### config.mk
export PLATFORM = ihp-sg13g2
export DESIGN_NAME = cpu_sequencer
export DESIGN_NICKNAME = d
export VERILOG_FILES = /design/src/rtl/cpu_sequencer.sv
export SDC_FILE = /design/constraint.sdc
export NUM_CORES = 1
export LEC_CHECK = 0
export BUFFER_PORTS_ARGS = -buffer_cell sg13g2_buf_2
export CORE_MARGIN = 25
export CORE_UTILIZATION = 40
export CTS_CLUSTER_SIZE = 5
export DETAILED_ROUTE_END_ITERATION = 16
export GPL_TIMING_DRIVEN = 0
export MAX_ROUTING_LAYER = Metal4
export PLACE_DENSITY = 0.69
export SLEW_MARGIN = 5
export SYNTH_ARGS = -nofsm -noshare
export SYNTH_HDL_FRONTEND = slang
export SYNTH_SLANG_ARGS = --single-unit
### constraint.sdc
create_clock -name i_clk -period 1.7 [get_ports i_clk]
set_clock_uncertainty 0.2 [all_clocks]
set_input_delay 0.34 -clock i_clk [delete_from_list [all_inputs] [get_ports i_clk]]
set_output_delay 0.34 -clock i_clk [all_outputs]
set_load 0.05 [all_outputs]
### src/rtl/cpu_sequencer.sv
// rtl/cpu_sequencer.sv - microstep T-state sequencer with commit gating, wait states, halt/step control
//
// Generates the T-state that indexes decode and a commit enable that gates all
// bus register writes. Handles memory wait states with a timeout, halt/run/
// single-step control and counts retired instructions.
//
// Optional feature macro: IRQ_EN (adds i_irq, i_ie, o_irq_take).
//
// Ports:
//   i_clk        system clock, all state on rising edge
//   i_reset      synchronous active-high reset
//   i_rt         current microstep is the last of the instruction
//   i_mem_req    current microstep accesses memory
//   i_mem_ready  memory completes the access this cycle
//   i_halt_req   stop at the next instruction boundary (level)
//   i_run        pulse: leave HALT, free-run
//   i_step       pulse: leave HALT, execute one instruction, re-halt
//   i_err_clr    pulse: leave ERR to HALT
//   i_irq/i_ie   interrupt request / enable (IRQ_EN only)
//   o_t          current T-state
//   o_commit     current microstep completes; register writes enabled
//   o_stall      waiting for memory
//   o_halted     in HALT
//   o_bus_err    in ERR (wait timeout)
//   o_boundary   last step of an instruction commits this cycle
//   o_retired    instructions completed since reset
//   o_irq_take   T0 of the instruction following an accepted interrupt (IRQ_EN only)
module cpu_sequencer #(
    parameter int TBITS    = 3,
    parameter int TMAX     = 7,
    parameter int WAIT_MAX = 15,
    parameter int CNT_W    = 16
) (
    input  logic             i_clk,
    input  logic             i_reset,
    input  logic             i_rt,
    input  logic             i_mem_req,
    input  logic             i_mem_ready,
    input  logic             i_halt_req,
    input  logic             i_run,
    input  logic             i_step,
    input  logic             i_err_clr,
`ifdef IRQ_EN
    input  logic             i_irq,
    input  logic             i_ie,
    output logic             o_irq_take,
`endif
    output logic [TBITS-1:0] o_t,
    output logic             o_commit,
    output logic             o_stall,
    output logic             o_halted,
    output logic             o_bus_err,
    output logic             o_boundary,
    output logic [CNT_W-1:0] o_retired
);

    typedef enum logic [1:0] {
        S_RUN  = 2'd0,
        S_HALT = 2'd1,
        S_ERR  = 2'd2
    } state_t;

    localparam logic [TBITS-1:0] L_TMAX      = TBITS'(TMAX);
    // The transition to ERR happens at the edge ending the WAIT_MAX-th stall cycle.
    localparam logic [7:0]       L_WAIT_LAST = 8'(WAIT_MAX - 1);

    state_t           r_state, w_state_nx;
    logic [TBITS-1:0] r_t, w_t_nx;
    logic [7:0]       r_wait, w_wait_nx;
    logic [CNT_W-1:0] r_retired, w_retired_nx;
    logic             r_armed, w_armed_nx;

    logic w_in_run, w_pending, w_stall, w_commit, w_last, w_boundary, w_stop;

    assign w_in_run   = (r_state == S_RUN);
    assign w_pending  = i_mem_req && !i_mem_ready;
    assign w_stall    = w_in_run && w_pending;
    assign w_commit   = w_in_run && !w_pending;
    // rt only matters when the step actually commits; while stalled it is ignored.
    assign w_last     = i_rt || (r_t == L_TMAX);
    assign w_boundary = w_commit && w_last;
    assign w_stop     = i_halt_req || r_armed;

    always_comb begin
        w_state_nx   = r_state;
        w_t_nx       = r_t;
        w_wait_nx    = r_wait;
        w_retired_nx = r_retired;
        w_armed_nx   = r_armed;
        case (r_state)
            S_RUN: begin
                if (w_stall) begin
                    w_wait_nx = r_wait + 8'd1;
                    if (r_wait == L_WAIT_LAST) begin
                        w_state_nx = S_ERR;
                    end
                end else begin
                    w_wait_nx = 8'd0;
                    if (w_last) begin
                        w_t_nx       = '0;
                        w_retired_nx = r_retired + CNT_W'(1);
                        if (w_stop) begin
                            w_state_nx = S_HALT;
                            w_armed_nx = 1'b0;
                        end
                    end else begin
                        w_t_nx = r_t + TBITS'(1);
                    end
                end
            end
            S_HALT: begin
                w_t_nx = '0;
                if (i_step) begin
                    w_state_nx = S_RUN;
                    w_armed_nx = 1'b1;
                end else if (i_run) begin
                    w_state_nx = S_RUN;
                end
            end
            S_ERR: begin
                if (i_err_clr) begin
                    w_state_nx = S_HALT;
                    w_t_nx     = '0;
                    w_wait_nx  = 8'd0;
                    w_armed_nx = 1'b0;
                end
            end
            default: begin
                w_state_nx = S_HALT;
                w_t_nx     = '0;
                w_wait_nx  = 8'd0;
                w_armed_nx = 1'b0;
            end
        endcase
    end

    always_ff @(posedge i_clk) begin
        if (i_reset) begin
            r_state   <= S_HALT;
            r_t       <= '0;
            r_wait    <= 8'd0;
            r_retired <= '0;
            r_armed   <= 1'b0;
        end else begin
            r_state   <= w_state_nx;
            r_t       <= w_t_nx;
            r_wait    <= w_wait_nx;
            r_retired <= w_retired_nx;
            r_armed   <= w_armed_nx;
        end
    end

`ifdef IRQ_EN
    // Interrupt is accepted only at a boundary that keeps running; a halt
    // at the same boundary defers it until the first boundary after resume.
    logic r_irq_take;
    always_ff @(posedge i_clk) begin
        if (i_reset) begin
            r_irq_take <= 1'b0;
        end else begin
            r_irq_take <= w_boundary && !w_stop && i_irq && i_ie;
        end
    end
    assign o_irq_take = r_irq_take;
`endif

    assign o_t        = r_t;
    assign o_commit   = w_commit;
    assign o_stall    = w_stall;
    assign o_halted   = (r_state == S_HALT);
    assign o_bus_err  = (r_state == S_ERR);
    assign o_boundary = w_boundary;
    assign o_retired  = r_retired;

endmodule

==> results of run 1 <==
## logic make-up (layout without fill, tap and decap cells)
group	Yosys count	count (layout)	share of synthesized area, %
AOI/OAI and AO/OA	20	20	6.50
buffers and inverters	17	67	5.90
and+or+nand+nor	90	90	26.9
other	1	30	0.243
xor gates and xnor gates	23	23	11.2
DFF	30	30	49.2
## synthesized netlist by cell type, drive strengths merged
cell	number
xor2	14
and2	4
nand3	10
or2	2
inv	9
nand2	7
and4	2
buf	8
nand2b	3
or3	1
tiehi	1
a21oi	9
a221oi	2
nor2	33
dfrbpq	30
nor2b	5
o21ai	8
a22oi	1
nor4	3
nor3	7
and3	3
nand4	8
nand3b	1
xnor2	9
or4	1
## power breakdown
group	internal, mW	switching, mW
logic	0.0361	0.0620
registers	0.967	0.00901
clock network	0.197	0.175
## registers in the layout, summed over array words and instances, names as in the netlist
signal / flops
r_state: 2
o_retired: 16
o_t: 3
r_armed: 1
r_wait: 8
## what timing repair did
action | CTS | global route
pin swaps | 0 | 1
gates resized for setup | 0 | 4
setup buffers | 1 | 0
endpoints found under the setup margin | 1 | 4
## cell type report
class,count,area (µm²),share of cell area [%]
buffer,8,127,3.44
clock buffer,9,131,3.54
clock inverter,2,10.9,0.295
inverter,9,49.0,1.33
multi-input combinational,133,1340,36.2
sequential,30,1480,40.0
tie,30,218,5.91
timing repair buffer,39,341,9.25
## metal layers
layer | GRT usage [%] | vias up | part of all wire [%]
Metal1 | - | 760 | -
Metal5 | - | - | 0
Metal4 | 0 | 0 | 1.3
Metal3 | 6.63 | 14 | 44
Metal2 | 11.0 | 589 | 55
## stage by stage
stage / std cells / hold slack [ns]
final: 260 / 0.0696
after global routing: 260 / 0.0552
after CTS: 260 / 0.0655
after detailed placement: 248 / 0.109
after global placement: 242 / 0.116
after floorplan: 210 / 0.0949
## path summary, 6_finish.rpt
check / endpoint / slack, ns / from
max: o_boundary / 0.08 / o_t[0]
min: r_state[1] / 0.07 / i_reset
max reg2reg: o_retired[15] / 0.15 / o_t[0]
min reg2reg: r_wait[3] / 0.12 / r_wait[3]
## worst max-delay path, cell delays in order (launching register included)
cell and delay, ns:
dfrbpq_2 0.23, nand3_1 0.11, a221oi_1 0.17, buf_4 0.15, buf_16 0.07, buf_2 0.14
==> flow_metrics.py, run 1 <==
metrics = {
    "outcome": {
        "outcome": "finished clean",
    },
    "finish": {
        "fill_cells": 428,
        "final_common_cell": "buf_2",
        "finish.instance_area_mm2": 0.00369,
        "drive_gt1_share_pct": 19.6,
        "nNetsFinal": 269,
        "mostFrequentLayoutCells": "buf_2, nor2_1, tiehi",
        "syn_to_final_growth_pct": 23.5,
        "utilization_pct": 51.6,
        "n_antenna_cell": 0,
    },
    "place": {
        "dp_slack_ns": 0.0160,
        "dp_hpwl_um": 4230,
        "finalWeightedCongestion": 0.598,
        "place_area_mm2": 0.00353,
        "port_buffers": 32,
    },
    "global_route": {
        "grt_antenna_before_repair": 0,
        "grt_pass1_wl_um": 8520,
        "grt_pass1_vias": 1408,
        "grt_util_all_layers_pct": 5.96,
        "grt_overflow": 0,
        "grt_max_degree": 9,
    },
    "cts": {
        "clock_latency_ns": 0.22,
        "hold_buffers": 0,
        "root_buffer": "buf_4",
        "clock_path_buffers": 2,
        "cts_buffers": 9,
        "cts_tree": "done",
        "htreeDepth": 3,
        "cts_sinks": 30,
        "path_clk_slew_ns": 0.04,
    },
    "yosys": {
        "synth.largest_area_cell": "dfrbpq_1",
        "ys_seq_elements": 30,
        "post_synth.cell_area_avg_um2": 16.5,
        "yosysSeqAreaShare_pct": 49.2,
        "yosys_warnings": 1,
        "yosysUniqueCellTypes": 30,
        "synth_area_mm2": 0.00298,
        "synth_top_area_share_pct": 49.2,
        "synthTopCellsByArea": "dfrbpq_1, nor2_1, xor2_1",
        "syn_inst": 181,
    },
    "flow_run": {
        "drv_cap": 0,
    },
    "sta": {
        "drv_slew": 0,
        "worst_slew_pin_slew_ns": 0.196,
        "max_freq_ghz": 0.618,
        "period_minus_slack_ns": 1.62,
        "grt_setup_unrepaired": "no",
        "setup_tns_ns": 0,
        "drv_fanout": 0,
        "setup_violations": 0,
        "finalWorstSetupSlack_ns": 0.0807,
        "final_hold_viol_count": 0,
        "relSlewSlack_pct": 92.2,
        "period_share_pct": 95.3,
    },
    "floorplan": {
        "nWellTaps": 0,
        "die_w_um": 136,
        "die_area_mm2": 0.0186,
        "coreArea_mm2": 0.00715,
        "start_util_pct": 41.8,
        "std_cell_rows": 22,
        "ios": 33,
        "die_h_um": 136,
    },
    "critical_path": {
        "critPathKind": "register to primary output",
        "cp.required_ns": 1.16,
        "critPathCaptureType": "primary output",
        "worstSetupStartpointType": "register",
        "worst-r2r-cell-count": 8,
        "crit_path_max_fanout": 8,
        "arrival_ns": 1.08,
    },
    "detailed_routing": {
        "vias": 1363,
        "wl_metal3_um": 2400,
        "wl_metal2_um": 3020,
        "drcViolationCount": 0,
        "viasPerCell": 5.24,
        "wl_um": 5490,
        "wl_per_cell_um": 21.1,
        "drtIter0Drc": 58,
        "first_pass_iters": 4,
        "wl_metal4_um": 72,
        "ant_nets": 0,
    },
    "pwr": {
        "ir_drop_uv": 3610,
        "power.density_mw_per_mm2": 392,
        "power_leakage_nw": 229,
        "total_power_mw": 1.45,
    },
    "min_path": {
        "whs_path_depth": 2,
        "hp-class": "input pin to register",
    },
}
Note: power is estimated with default switching activity, not from simulation.
==> run 2, diff against run 1 <==
==> constraint.sdc (replaced) <==
create_clock -name i_clk -period 1.7 [get_ports i_clk]
set_clock_uncertainty 0.2 [all_clocks]
set_input_delay 0.085 -clock i_clk [delete_from_list [all_inputs] [get_ports i_clk]]
set_output_delay 0.085 -clock i_clk [all_outputs]
set_load 0.05 [all_outputs]
==> run 2 against run 1 <==
Compared with the run above: first-iteration DRC count fell by 17%; power grew 0.47%; count of clock-buffer cells in the layout unchanged; via count rose by 2.3%; design area rose by 2.9%; die area unchanged; clock power is 1% lower; non-clock buffer count is 6 higher; flip-flop and latch count did not move; hold slack got worse by 0.034 ns; utilization rose by 1.5 points; critical path depth grew 2; largest cell class unchanged.
==> flow_metrics.py, run 2 (synthesis results as in run 1) <==
metrics = {
    "cts": {
        "cts_tree": "done",
        "root_buffer": "buf_4",
        "clock_path_buffers": 2,
        "clock_latency_ns": 0.22,
        "path_clk_slew_ns": 0.04,
        "cts_sinks": 30,
        "htreeDepth": 3,
        "cts_buffers": 9,
    },
    "floorplan": {
        "start_util_pct": 41.8,
        "nWellTaps": 0,
        "coreArea_mm2": 0.00715,
        "die_h_um": 136,
        "die_w_um": 136,
        "ios": 33,
        "std_cell_rows": 22,
        "die_area_mm2": 0.0186,
    },
    "detailed_routing": {
        "vias": 1395,
        "wl_um": 5550,
        "viasPerCell": 5.24,
        "drtIter0Drc": 48,
        "wl_per_cell_um": 20.8,
        "drcViolationCount": 0,
        "first_pass_iters": 4,
        "ant_nets": 0,
    },
    "sta": {
        "period_share_pct": 92.7,
        "drv_fanout": 0,
        "drv_slew": 0,
        "relSlewSlack_pct": 92.2,
        "setup_violations": 0,
        "max_freq_ghz": 0.635,
        "worst_slew_pin_slew_ns": 0.196,
        "finalWorstSetupSlack_ns": 0.125,
        "period_minus_slack_ns": 1.58,
        "setup_tns_ns": 0,
        "grt_setup_unrepaired": "no",
        "final_hold_viol_count": 0,
    },
    "pwr": {
        "ir_drop_uv": 3670,
        "power_leakage_nw": 224,
        "power.density_mw_per_mm2": 383,
    },
    "finish": {
        "finalNonFillerCells": 266,
        "finish.instance_area_mm2": 0.00379,
        "syn_to_final_growth_pct": 27.1,
        "fill_cells": 423,
        "utilization_pct": 53.1,
        "final_common_cell": "buf_2",
        "drive_gt1_share_pct": 18.8,
        "n_antenna_cell": 0,
        "nNetsFinal": 275,
        "mostFrequentLayoutCells": "buf_2, nor2_1, tiehi",
        "largest_reg_flops": 16,
    },
    "critical_path": {
        "arrival_ns": 1.48,
        "crit_path_max_fanout": 2,
        "path_cells": "dlygate4sd3_1 > buf_2 > nor2_1 > dlygate4sd3_1 > nor2b_1 > o21ai_1 > dlygate4sd3_1",
        "worstSetupStartpointType": "input pin",
        "path_common_cell": "dlygate4sd3_1",
        "worst-r2r-cell-count": 8,
        "critPathCaptureType": "register",
        "critPathKind": "input pin to register",
        "cp.required_ns": 1.60,
        "crit_slowest_cell": "dlygate4sd3_1",
        "critPathMaxStageDelay_ns": 0.38,
    },
    "flow_run": {
        "drv_cap": 0,
    },
    "place": {
        "finalWeightedCongestion": 0.598,
        "post-place-cells": 248,
        "place_area_mm2": 0.00353,
        "port_buffers": 32,
        "dp_hpwl_um": 4230,
        "dp_slack_ns": 0.0705,
    },
    "outcome": {
        "outcome": "finished clean",
    },
    "global_route": {
        "grt_max_degree": 9,
        "grt_antenna_before_repair": 0,
        "grt_util_all_layers_pct": 6.08,
        "grt_overflow": 0,
        "grt_pass1_wl_um": 8730,
        "grt_pass1_vias": 1433,
    },
    "min_path": {
        "whs_path_depth": 5,
        "hp-class": "input pin to register",
    },
}
==> run 2: cell count changes in the layout (fill, tap and decap cells not counted) <==
cell,delta
buf_1,-2
buf_2,+1
dfrbpq_2,-2
dfrbpq_1,+2
dlygate4sd3_1,+7
==> run 2: cell type report <==
class / count / area [µm²] / area share, %
tie cells: 30 / 218 / 5.74
clock inverters: 2 / 10.9 / 0.287
flip-flops and latches: 30 / 1470 / 38.8
clock buffers: 9 / 131 / 3.44
repair buffers: 45 / 450 / 11.9
plain buffers: 8 / 127 / 3.35
multi-input cells: 133 / 1340 / 35.2
inverters: 9 / 49.0 / 1.29
==> run 2: critical path: cells and delay by family <==
kind | cells | cell delay, ns
AOI/OAI and AO/OA | 1 | 0.08
buffers and inverters | 4 | 1.21
and+or+nand+nor | 2 | 0.11
==> run 2: routing by layer <==
layer / global-route usage (%) / share of wire (%) / vias up / routed length [µm]
Metal1: - / - / 773 / -
Metal2: 11.4 / 56 / 614 / 3100
Metal3: 6.69 / 44 / 8 / 2430
Metal4: 0 / 0.31 / 0 / 17
Metal5: - / 0 / - / 0
==> run 2: what timing repair did <==
action                                  CTS  global route
hold buffers                              7             0
endpoints found under the setup margin    0             7
hold endpoints to repair                  8             0
resized for setup                         0             3
setup buffers                             0             0
==> run 2: final timing paths <==
path,slack [ns],end,from
worst min register to register,0.12,r_wait[3],r_wait[3]
worst max register to register,0.13,r_armed,r_state[1]
worst max-delay path,0.12,r_state[0],i_step
worst min-delay path,0.04,r_state[1],i_mem_req
==> run 2: power breakdown <==
part	switching (mW)	internal (mW)
registers	0.00890	0.966
clock network	0.171	0.197
logic	0.0632	0.0467
==> run 2: stage by stage <==
step,power [mW],hold slack (ns)
after CTS,1.46,0.0194
after global placement,1.08,0.0388
after detailed placement,1.08,0.0436
after global routing,1.51,0.0594
final,1.45,0.0352
after floorplan,1.05,-0.0563
